===== config.mk =====
export PLATFORM = ihp-sg13g2
export DESIGN_NAME = bnn_neuron_array_flat
export DESIGN_NICKNAME = d
export VERILOG_FILES = /design/src/rtl/bnn_neuron_array_if.sv /design/src/rtl/bnn_neuron_array.sv /design/src/flat_wrapper.sv
export SDC_FILE = /design/constraint.sdc
export NUM_CORES = 1
export LEC_CHECK = 0
export BUFFER_PORTS_ARGS = -buffer_cell sg13g2_buf_2
export CAP_MARGIN = 10
export CORE_MARGIN = 22
export CORE_UTILIZATION = 50
export CTS_CLUSTER_SIZE = 5
export DETAILED_ROUTE_END_ITERATION = 10
export PLACE_DENSITY = 0.79
export SETUP_SLACK_MARGIN = 0.5
export SYNTH_ARGS = -nofsm -noshare
export SYNTH_HDL_FRONTEND = slang
export SYNTH_SLANG_ARGS = --single-unit

===== constraint.sdc =====
create_clock -name clk -period 3 [get_ports clk]
set_clock_uncertainty 0.05 [all_clocks]
set_input_delay 0 -clock clk [delete_from_list [all_inputs] [get_ports clk]]
set_output_delay 0 -clock clk [all_outputs]
set_load 0.03 [all_outputs]

===== src/rtl/bnn_neuron_array_if.sv =====
// Stream interface for bnn_neuron_array: activation/weight beats in, per-neuron results out.
// The master side drives beats and out_ready; the slave side is the neuron tile.
interface bnn_neuron_array_if #(
    parameter int unsigned PARALLEL_INPUTS  = 32,
    parameter int unsigned PARALLEL_NEURONS = 1,
    parameter int unsigned ACC_WIDTH        = 10
);
    logic                                    in_valid;
    logic                                    in_ready;
    logic [PARALLEL_INPUTS-1:0]              in_data;
    logic [PARALLEL_INPUTS-1:0]              in_mask;
    logic [PARALLEL_NEURONS*PARALLEL_INPUTS-1:0] in_weights;
    logic [PARALLEL_NEURONS*ACC_WIDTH-1:0]   in_thresh;
    logic                                    in_last;
    logic                                    out_valid;
    logic                                    out_ready;
    logic [PARALLEL_NEURONS-1:0]             out_bits;
    logic [PARALLEL_NEURONS*ACC_WIDTH-1:0]   out_count;
    logic                                    err_len;
    logic [ACC_WIDTH-1:0]                    cfg_fan_in;

    modport master (
        output in_valid, in_data, in_mask, in_weights, in_thresh, in_last, out_ready, cfg_fan_in,
        input  in_ready, out_valid, out_bits, out_count, err_len
    );

    modport slave (
        input  in_valid, in_data, in_mask, in_weights, in_thresh, in_last, out_ready, cfg_fan_in,
        output in_ready, out_valid, out_bits, out_count, err_len
    );
endinterface


===== src/rtl/bnn_neuron_array.sv =====
// bnn_neuron_array: XNOR-popcount binary neuron tile emitting threshold bits or raw counts.
// Optional fan-in length check is enabled by defining BNN_NEURON_LEN_CHECK_EN.
module bnn_neuron_array #(
    parameter int unsigned PARALLEL_INPUTS  = 32,
    parameter int unsigned PARALLEL_NEURONS = 1,
    parameter int unsigned MAX_FAN_IN       = 784,
    parameter int unsigned OUTPUT_LAYER     = 0
) (
    input logic clk,
    input logic rst,
    bnn_neuron_array_if.slave bus
);
    localparam int unsigned ACC_WIDTH = $clog2(MAX_FAN_IN + 1);
    localparam int unsigned PI = PARALLEL_INPUTS;
    localparam int unsigned PN = PARALLEL_NEURONS;

    typedef enum logic {ACCUM, HOLD} state_t;

    state_t                    state;
    logic                      rdy_en;
    logic                      out_valid_q;
    logic [PN-1:0]             bits_q;
    logic [PN*ACC_WIDTH-1:0]   count_q;
    logic [ACC_WIDTH-1:0]      acc   [PN];
    logic [ACC_WIDTH-1:0]      pop   [PN];
    logic [ACC_WIDTH-1:0]      total [PN];
    logic [PI-1:0]             match [PN];
    logic                      in_ready;
    logic                      accept;
    logic                      last_acc;

    // rdy_en keeps in_ready low until the first clock edge after reset release
    assign in_ready      = rdy_en && !(out_valid_q && !bus.out_ready);
    assign accept        = bus.in_valid && in_ready;
    assign last_acc      = accept && bus.in_last;
    assign bus.in_ready  = in_ready;
    assign bus.out_valid = out_valid_q;
    assign bus.out_bits  = bits_q;
    assign bus.out_count = count_q;

    always_comb begin
        for (int unsigned n = 0; n < PN; n++) begin
            match[n] = ~(bus.in_data ^ bus.in_weights[n*PI +: PI]) & bus.in_mask;
            pop[n]   = '0;
            for (int unsigned i = 0; i < PI; i++) begin
                pop[n] = pop[n] + ACC_WIDTH'(match[n][i]);
            end
            total[n] = acc[n] + pop[n];
        end
    end

    always_ff @(posedge clk or posedge rst) begin
        if (rst) begin
            state       <= ACCUM;
            rdy_en      <= 1'b0;
            out_valid_q <= 1'b0;
            bits_q      <= '0;
            count_q     <= '0;
            for (int unsigned n = 0; n < PN; n++) begin
                acc[n] <= '0;
            end
        end else begin
            rdy_en <= 1'b1;
            if (accept) begin
                for (int unsigned n = 0; n < PN; n++) begin
                    acc[n] <= bus.in_last ? '0 : total[n];
                end
            end
            // A last beat in HOLD implies out_ready, so the new result replaces the old one
            if (last_acc) begin
                for (int unsigned n = 0; n < PN; n++) begin
                    count_q[n*ACC_WIDTH +: ACC_WIDTH] <= total[n];
                    bits_q[n] <= (OUTPUT_LAYER != 0) ? 1'b0
                                 : (total[n] >= bus.in_thresh[n*ACC_WIDTH +: ACC_WIDTH]);
                end
                state       <= HOLD;
                out_valid_q <= 1'b1;
            end else if (state == HOLD && bus.out_ready) begin
                state       <= ACCUM;
                out_valid_q <= 1'b0;
            end
        end
    end

`ifdef BNN_NEURON_LEN_CHECK_EN
    logic [ACC_WIDTH-1:0] len_cnt;
    logic [ACC_WIDTH-1:0] mask_pop;
    logic [ACC_WIDTH-1:0] len_sum;
    logic                 err_q;

    always_comb begin
        mask_pop = '0;
        for (int unsigned i = 0; i < PI; i++) begin
            mask_pop = mask_pop + ACC_WIDTH'(bus.in_mask[i]);
        end
        len_sum = len_cnt + mask_pop;
    end

    always_ff @(posedge clk or posedge rst) begin
        if (rst) begin
            len_cnt <= '0;
            err_q   <= 1'b0;
        end else if (accept) begin
            len_cnt <= bus.in_last ? '0 : len_sum;
            if (bus.in_last && (len_sum != bus.cfg_fan_in)) begin
                err_q <= 1'b1;
            end
        end
    end

    assign bus.err_len = err_q;
`else
    logic unused_cfg;
    assign unused_cfg  = ^bus.cfg_fan_in;
    assign bus.err_len = 1'b0;
`endif
endmodule

===== src/flat_wrapper.sv =====
// flat-port wrapper written by rule: the top's interface ports become plain ports
module bnn_neuron_array_flat 
#(
    parameter int unsigned PARALLEL_INPUTS  = 32,
    parameter int unsigned PARALLEL_NEURONS = 1,
    parameter int unsigned MAX_FAN_IN       = 784,
    parameter int unsigned OUTPUT_LAYER     = 0
)
  (clk, rst, bus_in_valid, bus_in_data, bus_in_mask, bus_in_weights, bus_in_thresh, bus_in_last, bus_out_ready, bus_cfg_fan_in, bus_in_ready, bus_out_valid, bus_out_bits, bus_out_count, bus_err_len);
  bnn_neuron_array_if #(.PARALLEL_INPUTS(PARALLEL_INPUTS), .PARALLEL_NEURONS(PARALLEL_NEURONS)) bus_i ();
  input logic clk;
  input logic rst;
  input wire logic [$bits(bus_i.in_valid)-1:0] bus_in_valid;
  input wire logic [$bits(bus_i.in_data)-1:0] bus_in_data;
  input wire logic [$bits(bus_i.in_mask)-1:0] bus_in_mask;
  input wire logic [$bits(bus_i.in_weights)-1:0] bus_in_weights;
  input wire logic [$bits(bus_i.in_thresh)-1:0] bus_in_thresh;
  input wire logic [$bits(bus_i.in_last)-1:0] bus_in_last;
  input wire logic [$bits(bus_i.out_ready)-1:0] bus_out_ready;
  input wire logic [$bits(bus_i.cfg_fan_in)-1:0] bus_cfg_fan_in;
  output wire logic [$bits(bus_i.in_ready)-1:0] bus_in_ready;
  output wire logic [$bits(bus_i.out_valid)-1:0] bus_out_valid;
  output wire logic [$bits(bus_i.out_bits)-1:0] bus_out_bits;
  output wire logic [$bits(bus_i.out_count)-1:0] bus_out_count;
  output wire logic [$bits(bus_i.err_len)-1:0] bus_err_len;
  assign bus_i.in_valid = bus_in_valid;
  assign bus_i.in_data = bus_in_data;
  assign bus_i.in_mask = bus_in_mask;
  assign bus_i.in_weights = bus_in_weights;
  assign bus_i.in_thresh = bus_in_thresh;
  assign bus_i.in_last = bus_in_last;
  assign bus_i.out_ready = bus_out_ready;
  assign bus_i.cfg_fan_in = bus_cfg_fan_in;
  assign bus_in_ready = bus_i.in_ready;
  assign bus_out_valid = bus_i.out_valid;
  assign bus_out_bits = bus_i.out_bits;
  assign bus_out_count = bus_i.out_count;
  assign bus_err_len = bus_i.err_len;
  bnn_neuron_array #(.PARALLEL_INPUTS(PARALLEL_INPUTS), .PARALLEL_NEURONS(PARALLEL_NEURONS), .MAX_FAN_IN(MAX_FAN_IN), .OUTPUT_LAYER(OUTPUT_LAYER)) u_core (.clk(clk), .rst(rst), .bus(bus_i));
endmodule

Yosys cells after proc, flatten, opt, wreduce, memory -nomap -nowiden
Cells that the tools add are included.
{"block": "word_totals", "ff_bits": 23, "inputBits": 121, "output_inout_bits": 14}
{"block": "op_classes", "n_addsub": 32, "n_lt_le_gt_ge": 1, "n_mux": 3, "bitwise_logic": 3, "reduce_logical": 8}
{"operator": "$add 10x1->10", "count": 30}
{"operator": "$and 32x32->32", "count": 1}
{"operator": "$not 32->32", "count": 1}
{"operator": "$xor 32x32->32", "count": 1}
{"operator": "$add 10x10->10", "count": 1}
{"operator": "$ge 10x10->1", "count": 1}
{"operator": "$mux 10", "count": 1}
{"operator": "$logic_and 1x1->1", "count": 5}
{"operator": "$add 1x1->2", "count": 1}
{"operator": "$logic_not 1->1", "count": 2}
{"operator": "$mux 1", "count": 2}
{"operator": "$reduce_bool 2->1", "count": 1}

Logic depth before layout (Yosys ltp)
Gate-level depths: netlist of run 1.
{"block": "logic_depth", "depth_word": 36, "mapped_depth": 27, "depth_no_buf": 22}

Worst setup path after synthesis of run 1
Ideal clock, no wire load.
{"block": "synth_path", "kind": "input -> register", "start": "input bus_in_data[14]", "end": "register u_core.bits_q (netlist: u_core.bus.out_bits)", "setup_ns": 0.122, "arrival_time_ns": 3.140, "required_time_ns": 2.828, "slack_ns": -0.312, "stages": 24, "cell_sequence": "xnor2_1 -> a221oi_1 -> buf_4 -> or4_2 -> nand4_1 -> a221oi_1 -> xnor2_1 -> nand4_1 -> nand4_1 -> or3_1 -> and2_1 -> buf_4 -> a221oi_1 -> nor2_2 -> xnor2_1 -> xnor2_1 -> a21o_1 -> a21oi_1 -> or4_1 -> a221oi_1 -> a22oi_1 -> and4_1 -> o21ai_1 -> nand2_2"}
{"block": "synth_between", "elab_chain_len": 23}
{"item": "start, declared", "line": "flat_wrapper.sv:14", "source": "input wire logic [$bits(bus_i.in_data)-1:0] bus_in_data;"}
{"item": "$xor 32x32->32", "line": "bnn_neuron_array.sv:43", "source": "match[n] = ~(bus.in_data ^ bus.in_weights[n*PI +: PI]) & bus.in_mask;"}
{"item": "$not 32->32", "line": "bnn_neuron_array.sv:43"}
{"item": "$and 32x32->32", "line": "bnn_neuron_array.sv:43"}
{"item": "$add 10x1->10 (18 in a row)", "line": "bnn_neuron_array.sv:46", "source": "pop[n] = pop[n] + ACC_WIDTH'(match[n][i]);"}
{"item": "$add 10x10->10", "line": "bnn_neuron_array.sv:48", "source": "total[n] = acc[n] + pop[n];"}
{"item": "$ge 10x10->1", "line": "bnn_neuron_array.sv:74", "source": ": (total[n] >= bus.in_thresh[n*ACC_WIDTH +: ACC_WIDTH]);"}
{"item": "end signal, assigned by index", "line": "bnn_neuron_array.sv:73", "source": "bits_q[n] <= (OUTPUT_LAYER != 0) ? 1'b0"}
{"item": "end, declared", "line": "bnn_neuron_array.sv:22", "source": "logic [PN-1:0] bits_q;"}
No other way between the ends.
A chain may end at the register's enable or synchronous reset.

Worst setup path in the final report of run 1
{"block": "layout_path", "start": "input bus_in_weights[14]", "end": "register u_core.bits_q (netlist: u_core.bus.out_bits)"}
{"block": "layout_between", "elab_chain_len": 23}
{"item": "start, declared", "line": "flat_wrapper.sv:16", "source": "input wire logic [$bits(bus_i.in_weights)-1:0] bus_in_weights;"}
{"item": "$xor 32x32->32", "line": "bnn_neuron_array.sv:43"}
{"item": "$not 32->32", "line": "bnn_neuron_array.sv:43"}
{"item": "$and 32x32->32", "line": "bnn_neuron_array.sv:43"}
{"item": "$add 10x1->10 (18 in a row)", "line": "bnn_neuron_array.sv:46"}
{"item": "$add 10x10->10", "line": "bnn_neuron_array.sv:48"}
{"item": "$ge 10x10->1", "line": "bnn_neuron_array.sv:74"}
No other way between the ends.

==> flow_results.xml, run 1 <==
<?xml version="1.0" encoding="UTF-8"?>
<metrics>
  <group name="synth">
    <metric name="synth_fp_nets" unit="">696</metric>
    <metric name="postSynthAreaPerCell" unit="µm²">11.81</metric>
    <metric name="yosys.area_share.xor_xnor" unit="">0.1731</metric>
    <metric name="synthMostInstantiatedCell" unit="">nand2_1</metric>
    <metric name="synth.lib_cells_used.distinct" unit="">38</metric>
    <metric name="share_of_yosys_cell_area_claimed_by_the_top_area_cell_type" unit="">0.1659</metric>
    <metric name="post_synth_most_frequent_cells" unit="">nand2_1 (76), xnor2_1 (66), o21ai_1 (52)</metric>
    <metric name="yosys_register_bits" unit="">23</metric>
    <metric name="synthesis.yosys.warnings" unit="">1</metric>
    <metric name="ys_dominant_reg_cell" unit="">dfrbpq_1</metric>
    <metric name="compound_gate_fraction_of_synth_area" unit="">0.2189</metric>
    <metric name="seq_area_frac_synth" unit="">0.1659</metric>
    <metric name="post_synth_and_or_nand_nor_area_fraction" unit="">0.3636</metric>
    <metric name="synth.cell_area" unit="µm²">6793</metric>
    <metric name="synth_mux_area_frac" unit="">0.01897</metric>
    <metric name="post_synth_inst_count" unit="">575</metric>
    <metric name="synthDominantAreaCellType" unit="">dfrbpq_1</metric>
    <metric name="synth_top_cells_by_area" unit="">dfrbpq_1 (17%), xnor2_1 (14%), nand2_1 (8.1%), o21ai_1 (6.9%), a221oi_1 (4.5%)</metric>
    <metric name="main_combinational_cell_family_by_area_after_synthesis" unit="">simple AND/OR/NAND/NOR gates</metric>
  </group>
  <group name="cells_and_area">
    <metric name="number_of_antenna_diodes" unit="">0</metric>
    <metric name="share_of_cells_above_drive_strength_1" unit="">0.2154</metric>
    <metric name="number_of_nets_in_the_finished_design" unit="">1004</metric>
    <metric name="final_cell_count_no_fill" unit="">882</metric>
    <metric name="final_standard_cell_area_without_fillers" unit="µm²">9611</metric>
    <metric name="multiInputGateArea" unit="µm²">5356</metric>
    <metric name="layout-area-overhead-vs-synth" unit="%">41.48</metric>
    <metric name="reg_area" unit="µm²">1127</metric>
    <metric name="fillCellCount" unit="">662</metric>
  </group>
  <group name="die">
    <metric name="die-width" unit="µm">160.6</metric>
    <metric name="pin_count" unit="">135</metric>
    <metric name="taps" unit="">0</metric>
    <metric name="core" unit="µm²">13170</metric>
    <metric name="initial_utilization" unit="">0.5157</metric>
    <metric name="die-height" unit="µm">160.6</metric>
    <metric name="placementRows" unit="">30</metric>
    <metric name="total_die_area" unit="µm²">25780</metric>
  </group>
  <group name="sta">
    <metric name="total_count_of_max_transition_violations_in_the_final_report" unit="">0</metric>
    <metric name="slew-limit-headroom" unit="">0.8560</metric>
    <metric name="max_freq" unit="MHz">293.8</metric>
    <metric name="number_of_max_fanout_violations_in_the_final_report" unit="">0</metric>
    <metric name="fin_tns_setup" unit="ns">-2.192</metric>
    <metric name="fin_crit_sh" unit="">1.135</metric>
    <metric name="hold-worst-slack" unit="ns">0.04460</metric>
    <metric name="worstMarginPinSlew" unit="ns">0.3611</metric>
    <metric name="layout_setup_ws" unit="ns">-0.4037</metric>
    <metric name="timing.final.setup_violations" unit="">10</metric>
    <metric name="final.min_clock_period" unit="ns">3.404</metric>
    <metric name="finalHoldViolations" unit="">0</metric>
    <metric name="rsz0062_at_grt" unit="">yes</metric>
  </group>
  <group name="setup_path">
    <metric name="stage_delay_of_the_slowest_cell_on_the_critical_path" unit="ns">0.23</metric>
    <metric name="crit_top_cell" unit="">buf_2</metric>
    <metric name="critical_path.top_delay_family" unit="">simple AND/OR/NAND/NOR gates</metric>
    <metric name="timing.critical_path.buf_inv" unit="">6</metric>
    <metric name="worstSetupEndpointType" unit="">flip-flop</metric>
    <metric name="path_max_fanout" unit="">6</metric>
    <metric name="rrSetupSlack" unit="ns">-0.29</metric>
    <metric name="worst_setup_path_start_kind" unit="">input port</metric>
    <metric name="timing.critical_path.arrival" unit="ns">3.42</metric>
    <metric name="crit_type" unit="">input port to flip-flop</metric>
    <metric name="critPathRequiredTime" unit="ns">3.02</metric>
    <metric name="critical-path-slowest-cell" unit="">or3_2</metric>
  </group>
  <group name="global_routing">
    <metric name="antenna_violations_before_repair" unit="">0</metric>
    <metric name="first_global_vias" unit="">4781</metric>
    <metric name="first_pass_grt_wire_length" unit="µm">28650</metric>
    <metric name="grt_usage" unit="">0.09126</metric>
    <metric name="grt_max_degree" unit="">9</metric>
    <metric name="gr-total-overflow" unit="">0</metric>
  </group>
  <group name="clock_network">
    <metric name="cts_root_buf" unit="">buf_4</metric>
    <metric name="numCtsBuffers" unit="">5</metric>
    <metric name="clk_pin_slew_worst_paths" unit="ns">0.04</metric>
    <metric name="cts.sinks" unit="">23</metric>
    <metric name="clock_tree.buffer_depth" unit="">2</metric>
    <metric name="number_of_levels_the_h_tree_was_split_into" unit="">2</metric>
    <metric name="clock_tree_from_tritoncts" unit="">done</metric>
    <metric name="clk_latency" unit="ns">0.19</metric>
  </group>
  <group name="outcome">
    <metric name="run_status" unit="">complete, but fails checks</metric>
    <metric name="failing_checks" unit="">setup timing</metric>
  </group>
  <group name="pwr">
    <metric name="worst_ir_drop_vdd" unit="mV">7.076</metric>
    <metric name="clock_power_share" unit="">0.040</metric>
    <metric name="power_frac_seq" unit="">0.168</metric>
    <metric name="power.share.switching" unit="">0.4390</metric>
    <metric name="pwr-share-comb" unit="">0.793</metric>
    <metric name="cellInternalPower" unit="mW">1.769</metric>
    <metric name="p_sw" unit="mW">1.384</metric>
    <metric name="power_density" unit="nW/µm²">328.1</metric>
    <metric name="p_leak" unit="nW">286.2</metric>
  </group>
  <group name="detailed_routing">
    <metric name="drt_first_pass_iters" unit="">4</metric>
    <metric name="routed-wl-metal4" unit="µm">1185</metric>
    <metric name="metal3WireLength" unit="µm">6390</metric>
    <metric name="routed_via_density" unit="">5.769</metric>
    <metric name="drt-wirelength-per-cell" unit="µm">20.55</metric>
    <metric name="route.layer.metal2.wl" unit="µm">10550</metric>
    <metric name="detail_route.iter0.violations" unit="">371</metric>
    <metric name="totalWireLength" unit="µm">18130</metric>
    <metric name="ant_nets" unit="">0</metric>
    <metric name="vias" unit="">5088</metric>
    <metric name="drcViolationCount" unit="">0</metric>
  </group>
  <group name="placed_design">
    <metric name="port_buffers" unit="">123</metric>
    <metric name="detailed_place_hpwl" unit="µm">15080</metric>
    <metric name="preCtsSetupSlack" unit="ns">-0.5619</metric>
    <metric name="globalplace.congestion" unit="">0.5827</metric>
    <metric name="post-place-cells" unit="">846</metric>
    <metric name="placed_area" unit="µm²">8983</metric>
  </group>
  <group name="run">
    <metric name="maxCapViolCount" unit="">0</metric>
  </group>
  <group name="hold_path">
    <metric name="worst_hold_path_type" unit="">input port to flip-flop</metric>
  </group>
</metrics>
## cells in the final DEF, fill, tap and decap left out, types with 2 or more instances in the layout
| cell type | synthesis | routed |
|---|---|---|
| nand2_2 | 2 | 4 |
| nor2b_1 | 6 | 6 |
| buf_4 | 5 | 5 |
| nand4_1 | 17 | 17 |
| xor2_1 | 15 | 15 |
| nand3_1 | 19 | 19 |
| or2_1 | 24 | 24 |
| nand3b_1 | 2 | 2 |
| a21o_1 | 15 | 15 |
| or4_1 | 5 | 5 |
| nand2b_1 | 6 | 6 |
| buf_8 | 0 | 8 |
| buf_1 | 15 | 172 |
| and2_2 | 0 | 2 |
| buf_16 | 0 | 3 |
| a21oi_1 | 29 | 22 |
| and4_1 | 4 | 4 |
| nor2_1 | 31 | 28 |
| a22oi_1 | 21 | 21 |
| or3_1 | 17 | 16 |
| o21ai_1 | 52 | 52 |
| nor4_1 | 7 | 6 |
| and2_1 | 24 | 22 |
| inv_1 | 29 | 30 |
| mux2_1 | 6 | 6 |
| nor3_2 | 0 | 3 |
| nor3_1 | 10 | 7 |
| xnor2_1 | 66 | 66 |
| dfrbpq_1 | 23 | 23 |
| buf_2 | 4 | 142 |
| nand2_1 | 76 | 74 |
| and3_1 | 10 | 10 |
| nor2_2 | 3 | 6 |
| or3_2 | 3 | 4 |
| a221oi_1 | 21 | 21 |
| a21oi_2 | 2 | 9 |
## timing repair
| action | 4_1_cts | 5_1_grt |
|---|---|---|
| pin swaps | 36 | 17 |
| hold buffers | 1 | 0 |
| setup endpoints to repair | 17 | 17 |
| setup buffers | 24 | 5 |
| gates resized for setup | 33 | 11 |
| hold endpoints to repair | 1 | 0 |
## cell families (layout without fill, tap and decap cells)
group | count (synthesis) | count (layout)
xor+xnor | 81 | 81
buf+inv | 54 | 361
flops | 23 | 23
compound gates | 140 | 140
mux | 7 | 7
simple gates | 268 | 268
other cells | 2 | 2
## layout make-up
cell class / instances / share of cell area
clock buffer: 5 / 0.007551
inverter: 29 / 0.01642
timing repair buffer: 326 / 0.2994
sequential: 23 / 0.1172
clock inverter: 1 / 0.0005664
tie: 2 / 0.001510
multi-input combinational: 496 / 0.5573
## sequential cells by signal, summed over array words and instances, names as in the netlist
| register | cells |
|---|---|
| u_core.acc | 10 |
| u_core.bus.out_bits | 1 |
| u_core.bus.out_count | 10 |
| u_core.rdy_en | 1 |
| u_core.state | 1 |
## worst reg2reg max path: cells and delay by family (launching register included)
kind / cells / stage delay [ns]
multiplexers: 1 / 0.17
AND/OR/NAND/NOR: 14 / 1.73
XOR/XNOR: 1 / 0.14
buffers and inverters: 4 / 0.44
flip-flops: 1 / 0.22
AO/OA/AOI/OAI: 4 / 0.43
## final timing paths
path                                         start                      end  depth (start not counted)
min in group asynchronous                      rst  u_core.bus.out_count[5]                          2
max                             bus_in_weights[14]      u_core.bus.out_bits                         28
min                               bus_in_thresh[9]      u_core.bus.out_bits                          4
max in group asynchronous                      rst  u_core.bus.out_count[4]                          4
min reg2reg                u_core.bus.out_count[8]  u_core.bus.out_count[8]                          2
max reg2reg                          u_core.acc[1]      u_core.bus.out_bits                         24
## power groups by stage
stage,Sequential [mW],Clock [mW],Combinational (mW)
floorplan,0.550,0,1.48
global placement,0.533,0,2.11
detailed placement,0.534,0,2.22
CTS,0.529,0.127,2.39
global route,0.532,0.139,2.71
finish,0.528,0.126,2.50
## metrics by stage
stage	total power, mW	util
floorplan	2.031	-
global placement	2.645	0.6820
detailed placement	2.750	0.6820
CTS	3.044	0.7222
global route	3.382	0.7296
finish	3.153	0.7296
## per-layer routing
metal | GRT usage | part of all wire | up-vias
Metal1 | - | - | 2667
Metal2 | 0.2626 | 0.58 | 2196
Metal3 | 0.1157 | 0.35 | 225
Metal4 | 0.005648 | 0.065 | 0
Metal5 | 0 | 0 | -
Power figures use the tool's default switching activity.
==> inputs of run 2 (changes only) <==
- CORE_ASPECT_RATIO: unset -> 0.6
==> run 2 against run 1 <==
The run still ends with setup timing unresolved. Wire length rose by 12%. Sequential power barely moved. Sequential share of layout area barely moved. Utilization rose by 0.83 points. Critical path type unchanged. Critical endpoint unchanged. Largest cell class unchanged.
==> flow_results.xml, run 2 (synthesis results as in run 1) <==
<?xml version="1.0" encoding="UTF-8"?>
<metrics>
  <group name="pwr">
    <metric name="pwr-share-comb" unit="">0.795</metric>
    <metric name="clock_power_share" unit="">0.057</metric>
    <metric name="cellInternalPower" unit="mW">1.961</metric>
    <metric name="p_sw" unit="mW">1.618</metric>
    <metric name="power_frac_seq" unit="">0.147</metric>
    <metric name="power_density" unit="nW/µm²">371.4</metric>
    <metric name="power.share.switching" unit="">0.4521</metric>
    <metric name="p_leak" unit="nW">277.1</metric>
    <metric name="worst_ir_drop_vdd" unit="mV">13.55</metric>
  </group>
  <group name="detailed_routing">
    <metric name="ant_nets" unit="">0</metric>
    <metric name="drt_first_pass_iters" unit="">5</metric>
    <metric name="detail_route.iter0.violations" unit="">401</metric>
    <metric name="drt-wirelength-per-cell" unit="µm">22.76</metric>
    <metric name="routed-wl-metal4" unit="µm">1614</metric>
    <metric name="vias" unit="">5389</metric>
    <metric name="route.layer.metal2.wl" unit="µm">10220</metric>
    <metric name="totalWireLength" unit="µm">20300</metric>
    <metric name="metal3WireLength" unit="µm">8419</metric>
    <metric name="drcViolationCount" unit="">0</metric>
    <metric name="routed_via_density" unit="">6.041</metric>
  </group>
  <group name="placed_design">
    <metric name="detailed_place_hpwl" unit="µm">16360</metric>
    <metric name="port_buffers" unit="">123</metric>
    <metric name="preCtsSetupSlack" unit="ns">-0.7532</metric>
    <metric name="post-place-cells" unit="">843</metric>
    <metric name="globalplace.congestion" unit="">0.5856</metric>
    <metric name="placed_area" unit="µm²">8960</metric>
  </group>
  <group name="sta">
    <metric name="total_count_of_max_transition_violations_in_the_final_report" unit="">0</metric>
    <metric name="fin_crit_sh" unit="">1.245</metric>
    <metric name="finalHoldViolations" unit="">0</metric>
    <metric name="rsz0062_at_grt" unit="">yes</metric>
    <metric name="layout_setup_ws" unit="ns">-0.7355</metric>
    <metric name="final.min_clock_period" unit="ns">3.736</metric>
    <metric name="worstMarginPinSlew" unit="ns">0.3866</metric>
    <metric name="slew-limit-headroom" unit="">0.8458</metric>
    <metric name="max_freq" unit="MHz">267.7</metric>
    <metric name="number_of_max_fanout_violations_in_the_final_report" unit="">0</metric>
    <metric name="timing.final.setup_violations" unit="">16</metric>
  </group>
  <group name="clock_network">
    <metric name="clock_tree_from_tritoncts" unit="">done</metric>
    <metric name="clk_latency" unit="ns">0.14</metric>
    <metric name="clock_tree.buffer_depth" unit="">2</metric>
    <metric name="numCtsBuffers" unit="">5</metric>
    <metric name="clk_pin_slew_worst_paths" unit="ns">0.03</metric>
    <metric name="number_of_levels_the_h_tree_was_split_into" unit="">2</metric>
    <metric name="cts.sinks" unit="">23</metric>
    <metric name="cts_root_buf" unit="">buf_8</metric>
  </group>
  <group name="global_routing">
    <metric name="gr-total-overflow" unit="">0</metric>
    <metric name="antenna_violations_before_repair" unit="">0</metric>
    <metric name="first_global_vias" unit="">5143</metric>
    <metric name="grt_max_degree" unit="">9</metric>
    <metric name="first_pass_grt_wire_length" unit="µm">30850</metric>
    <metric name="grt_usage" unit="">0.09857</metric>
  </group>
  <group name="setup_path">
    <metric name="crit_type" unit="">input port to flip-flop</metric>
    <metric name="worst_reg_to_reg_cells" unit="">23</metric>
    <metric name="critPathRequiredTime" unit="ns">2.98</metric>
    <metric name="timing.critical_path.arrival" unit="ns">3.71</metric>
    <metric name="critical_path.top_delay_family" unit="">simple AND/OR/NAND/NOR gates</metric>
    <metric name="path_max_fanout" unit="">7</metric>
    <metric name="critical-path-slowest-cell" unit="">or3_2</metric>
    <metric name="worst_setup_path_start_kind" unit="">input port</metric>
    <metric name="worstSetupPathDepth" unit="">29</metric>
    <metric name="worstSetupEndpointType" unit="">flip-flop</metric>
    <metric name="timing.critical_path.buf_inv" unit="">7</metric>
    <metric name="stage_delay_of_the_slowest_cell_on_the_critical_path" unit="ns">0.25</metric>
  </group>
  <group name="cells_and_area">
    <metric name="commonest_non_fill_non_tap_cells_in_the_layout" unit="">buf_1 (187), buf_2 (140), nand2_1 (75)</metric>
    <metric name="layout.core_utilization" unit="">0.7379</metric>
    <metric name="share_of_cells_above_drive_strength_1" unit="">0.2052</metric>
    <metric name="layout-area-overhead-vs-synth" unit="%">41.88</metric>
    <metric name="fillCellCount" unit="">651</metric>
    <metric name="final_cell_count_no_fill" unit="">892</metric>
    <metric name="number_of_nets_in_the_finished_design" unit="">1014</metric>
    <metric name="final_standard_cell_area_without_fillers" unit="µm²">9638</metric>
    <metric name="most_frequent_standard_cell_in_the_layout_excluding_fill_and_tap_cells" unit="">buf_1</metric>
    <metric name="number_of_antenna_diodes" unit="">0</metric>
  </group>
  <group name="die">
    <metric name="core" unit="µm²">13060</metric>
    <metric name="pin_count" unit="">135</metric>
    <metric name="die-height" unit="µm">134.3</metric>
    <metric name="total_die_area" unit="µm²">26120</metric>
    <metric name="die-width" unit="µm">194.5</metric>
    <metric name="placementRows" unit="">23</metric>
    <metric name="taps" unit="">0</metric>
    <metric name="initial_utilization" unit="">0.5201</metric>
  </group>
  <group name="hold_path">
    <metric name="worst_hold_path_type" unit="">input port to asynchronous set/reset pin</metric>
  </group>
  <group name="outcome">
    <metric name="run_status" unit="">complete, but fails checks</metric>
    <metric name="failing_checks" unit="">setup timing</metric>
  </group>
  <group name="run">
    <metric name="maxCapViolCount" unit="">0</metric>
  </group>
</metrics>
==> run 2: changes by cell type in the layout (fill, tap and decap cells not counted) <==
| cell | change |
|---|---|
| nand2_2 | -1 |
| and2_2 | +1 |
| buf_4 | -5 |
| buf_2 | -2 |
| and2_1 | -1 |
| buf_16 | -1 |
| nor3_1 | +2 |
| buf_1 | +15 |
| nor3_2 | -2 |
| nand2_1 | +1 |
| buf_8 | +3 |
==> run 2: path summary, 6_finish.rpt <==
kind                                              start                       to  slack [ns]
worst min-delay path                                rst  u_core.bus.out_count[1]        0.10
worst max-delay path                    bus_in_data[14]      u_core.bus.out_bits       -0.74
worst min register to register  u_core.bus.out_count[1]  u_core.bus.out_count[1]        0.23
min in group clk                       bus_in_thresh[9]      u_core.bus.out_bits        0.12
max in group asynchronous                           rst            u_core.acc[5]        2.25
worst max register to register            u_core.acc[1]      u_core.bus.out_bits       -0.47
==> run 2: timing repair <==
action                                 CTS  global route
endpoints found under the hold margin    1             0
resized for setup                       23            11
pin swaps                               38            18
setup endpoints to repair               17            19
setup buffers                           26            16
hold buffers                             1             0
==> run 2: power by group through the flow <==
stage	registers (mW)	logic, mW	clock network (mW)
6_report	0.527	2.85	0.206
5_1_grt	0.531	3.06	0.219
4_1_cts	0.526	2.60	0.207
3_5_place_dp	0.530	2.34	0
3_3_place_gp	0.529	2.23	0
2_1_floorplan	0.550	1.48	0
==> run 2: cell type report <==
type                       instances  area [µm²]  area share
tie                                2       14.52    0.001506
sequential                        23        1127      0.1169
inverter                          29       157.9     0.01638
clock buffer                       5       117.9     0.01224
multi-input combinational        496        5340      0.5540
timing repair buffer             336        2876      0.2984
clock inverter                     1       5.443   0.0005648
==> run 2: stage by stage <==
step / TNS, ns / total power, mW / hold slack, ns
global route: -8.720 / 3.809 / 0.1181
floorplan: -0.4182 / 2.031 / 0.08387
CTS: -1.959 / 3.330 / 0.09902
finish: -5.317 / 3.579 / 0.1022
detailed placement: -5.199 / 2.871 / 0.1528
global placement: -2.214 / 2.761 / 0.1516
==> run 2: per-layer routing <==
layer,up-vias,global-route usage,share of wire
Metal1,2681,-,-
Metal2,2393,0.2556,0.50
Metal3,307,0.1502,0.41
Metal4,8,0.003523,0.079
Metal5,-,0,0.0025
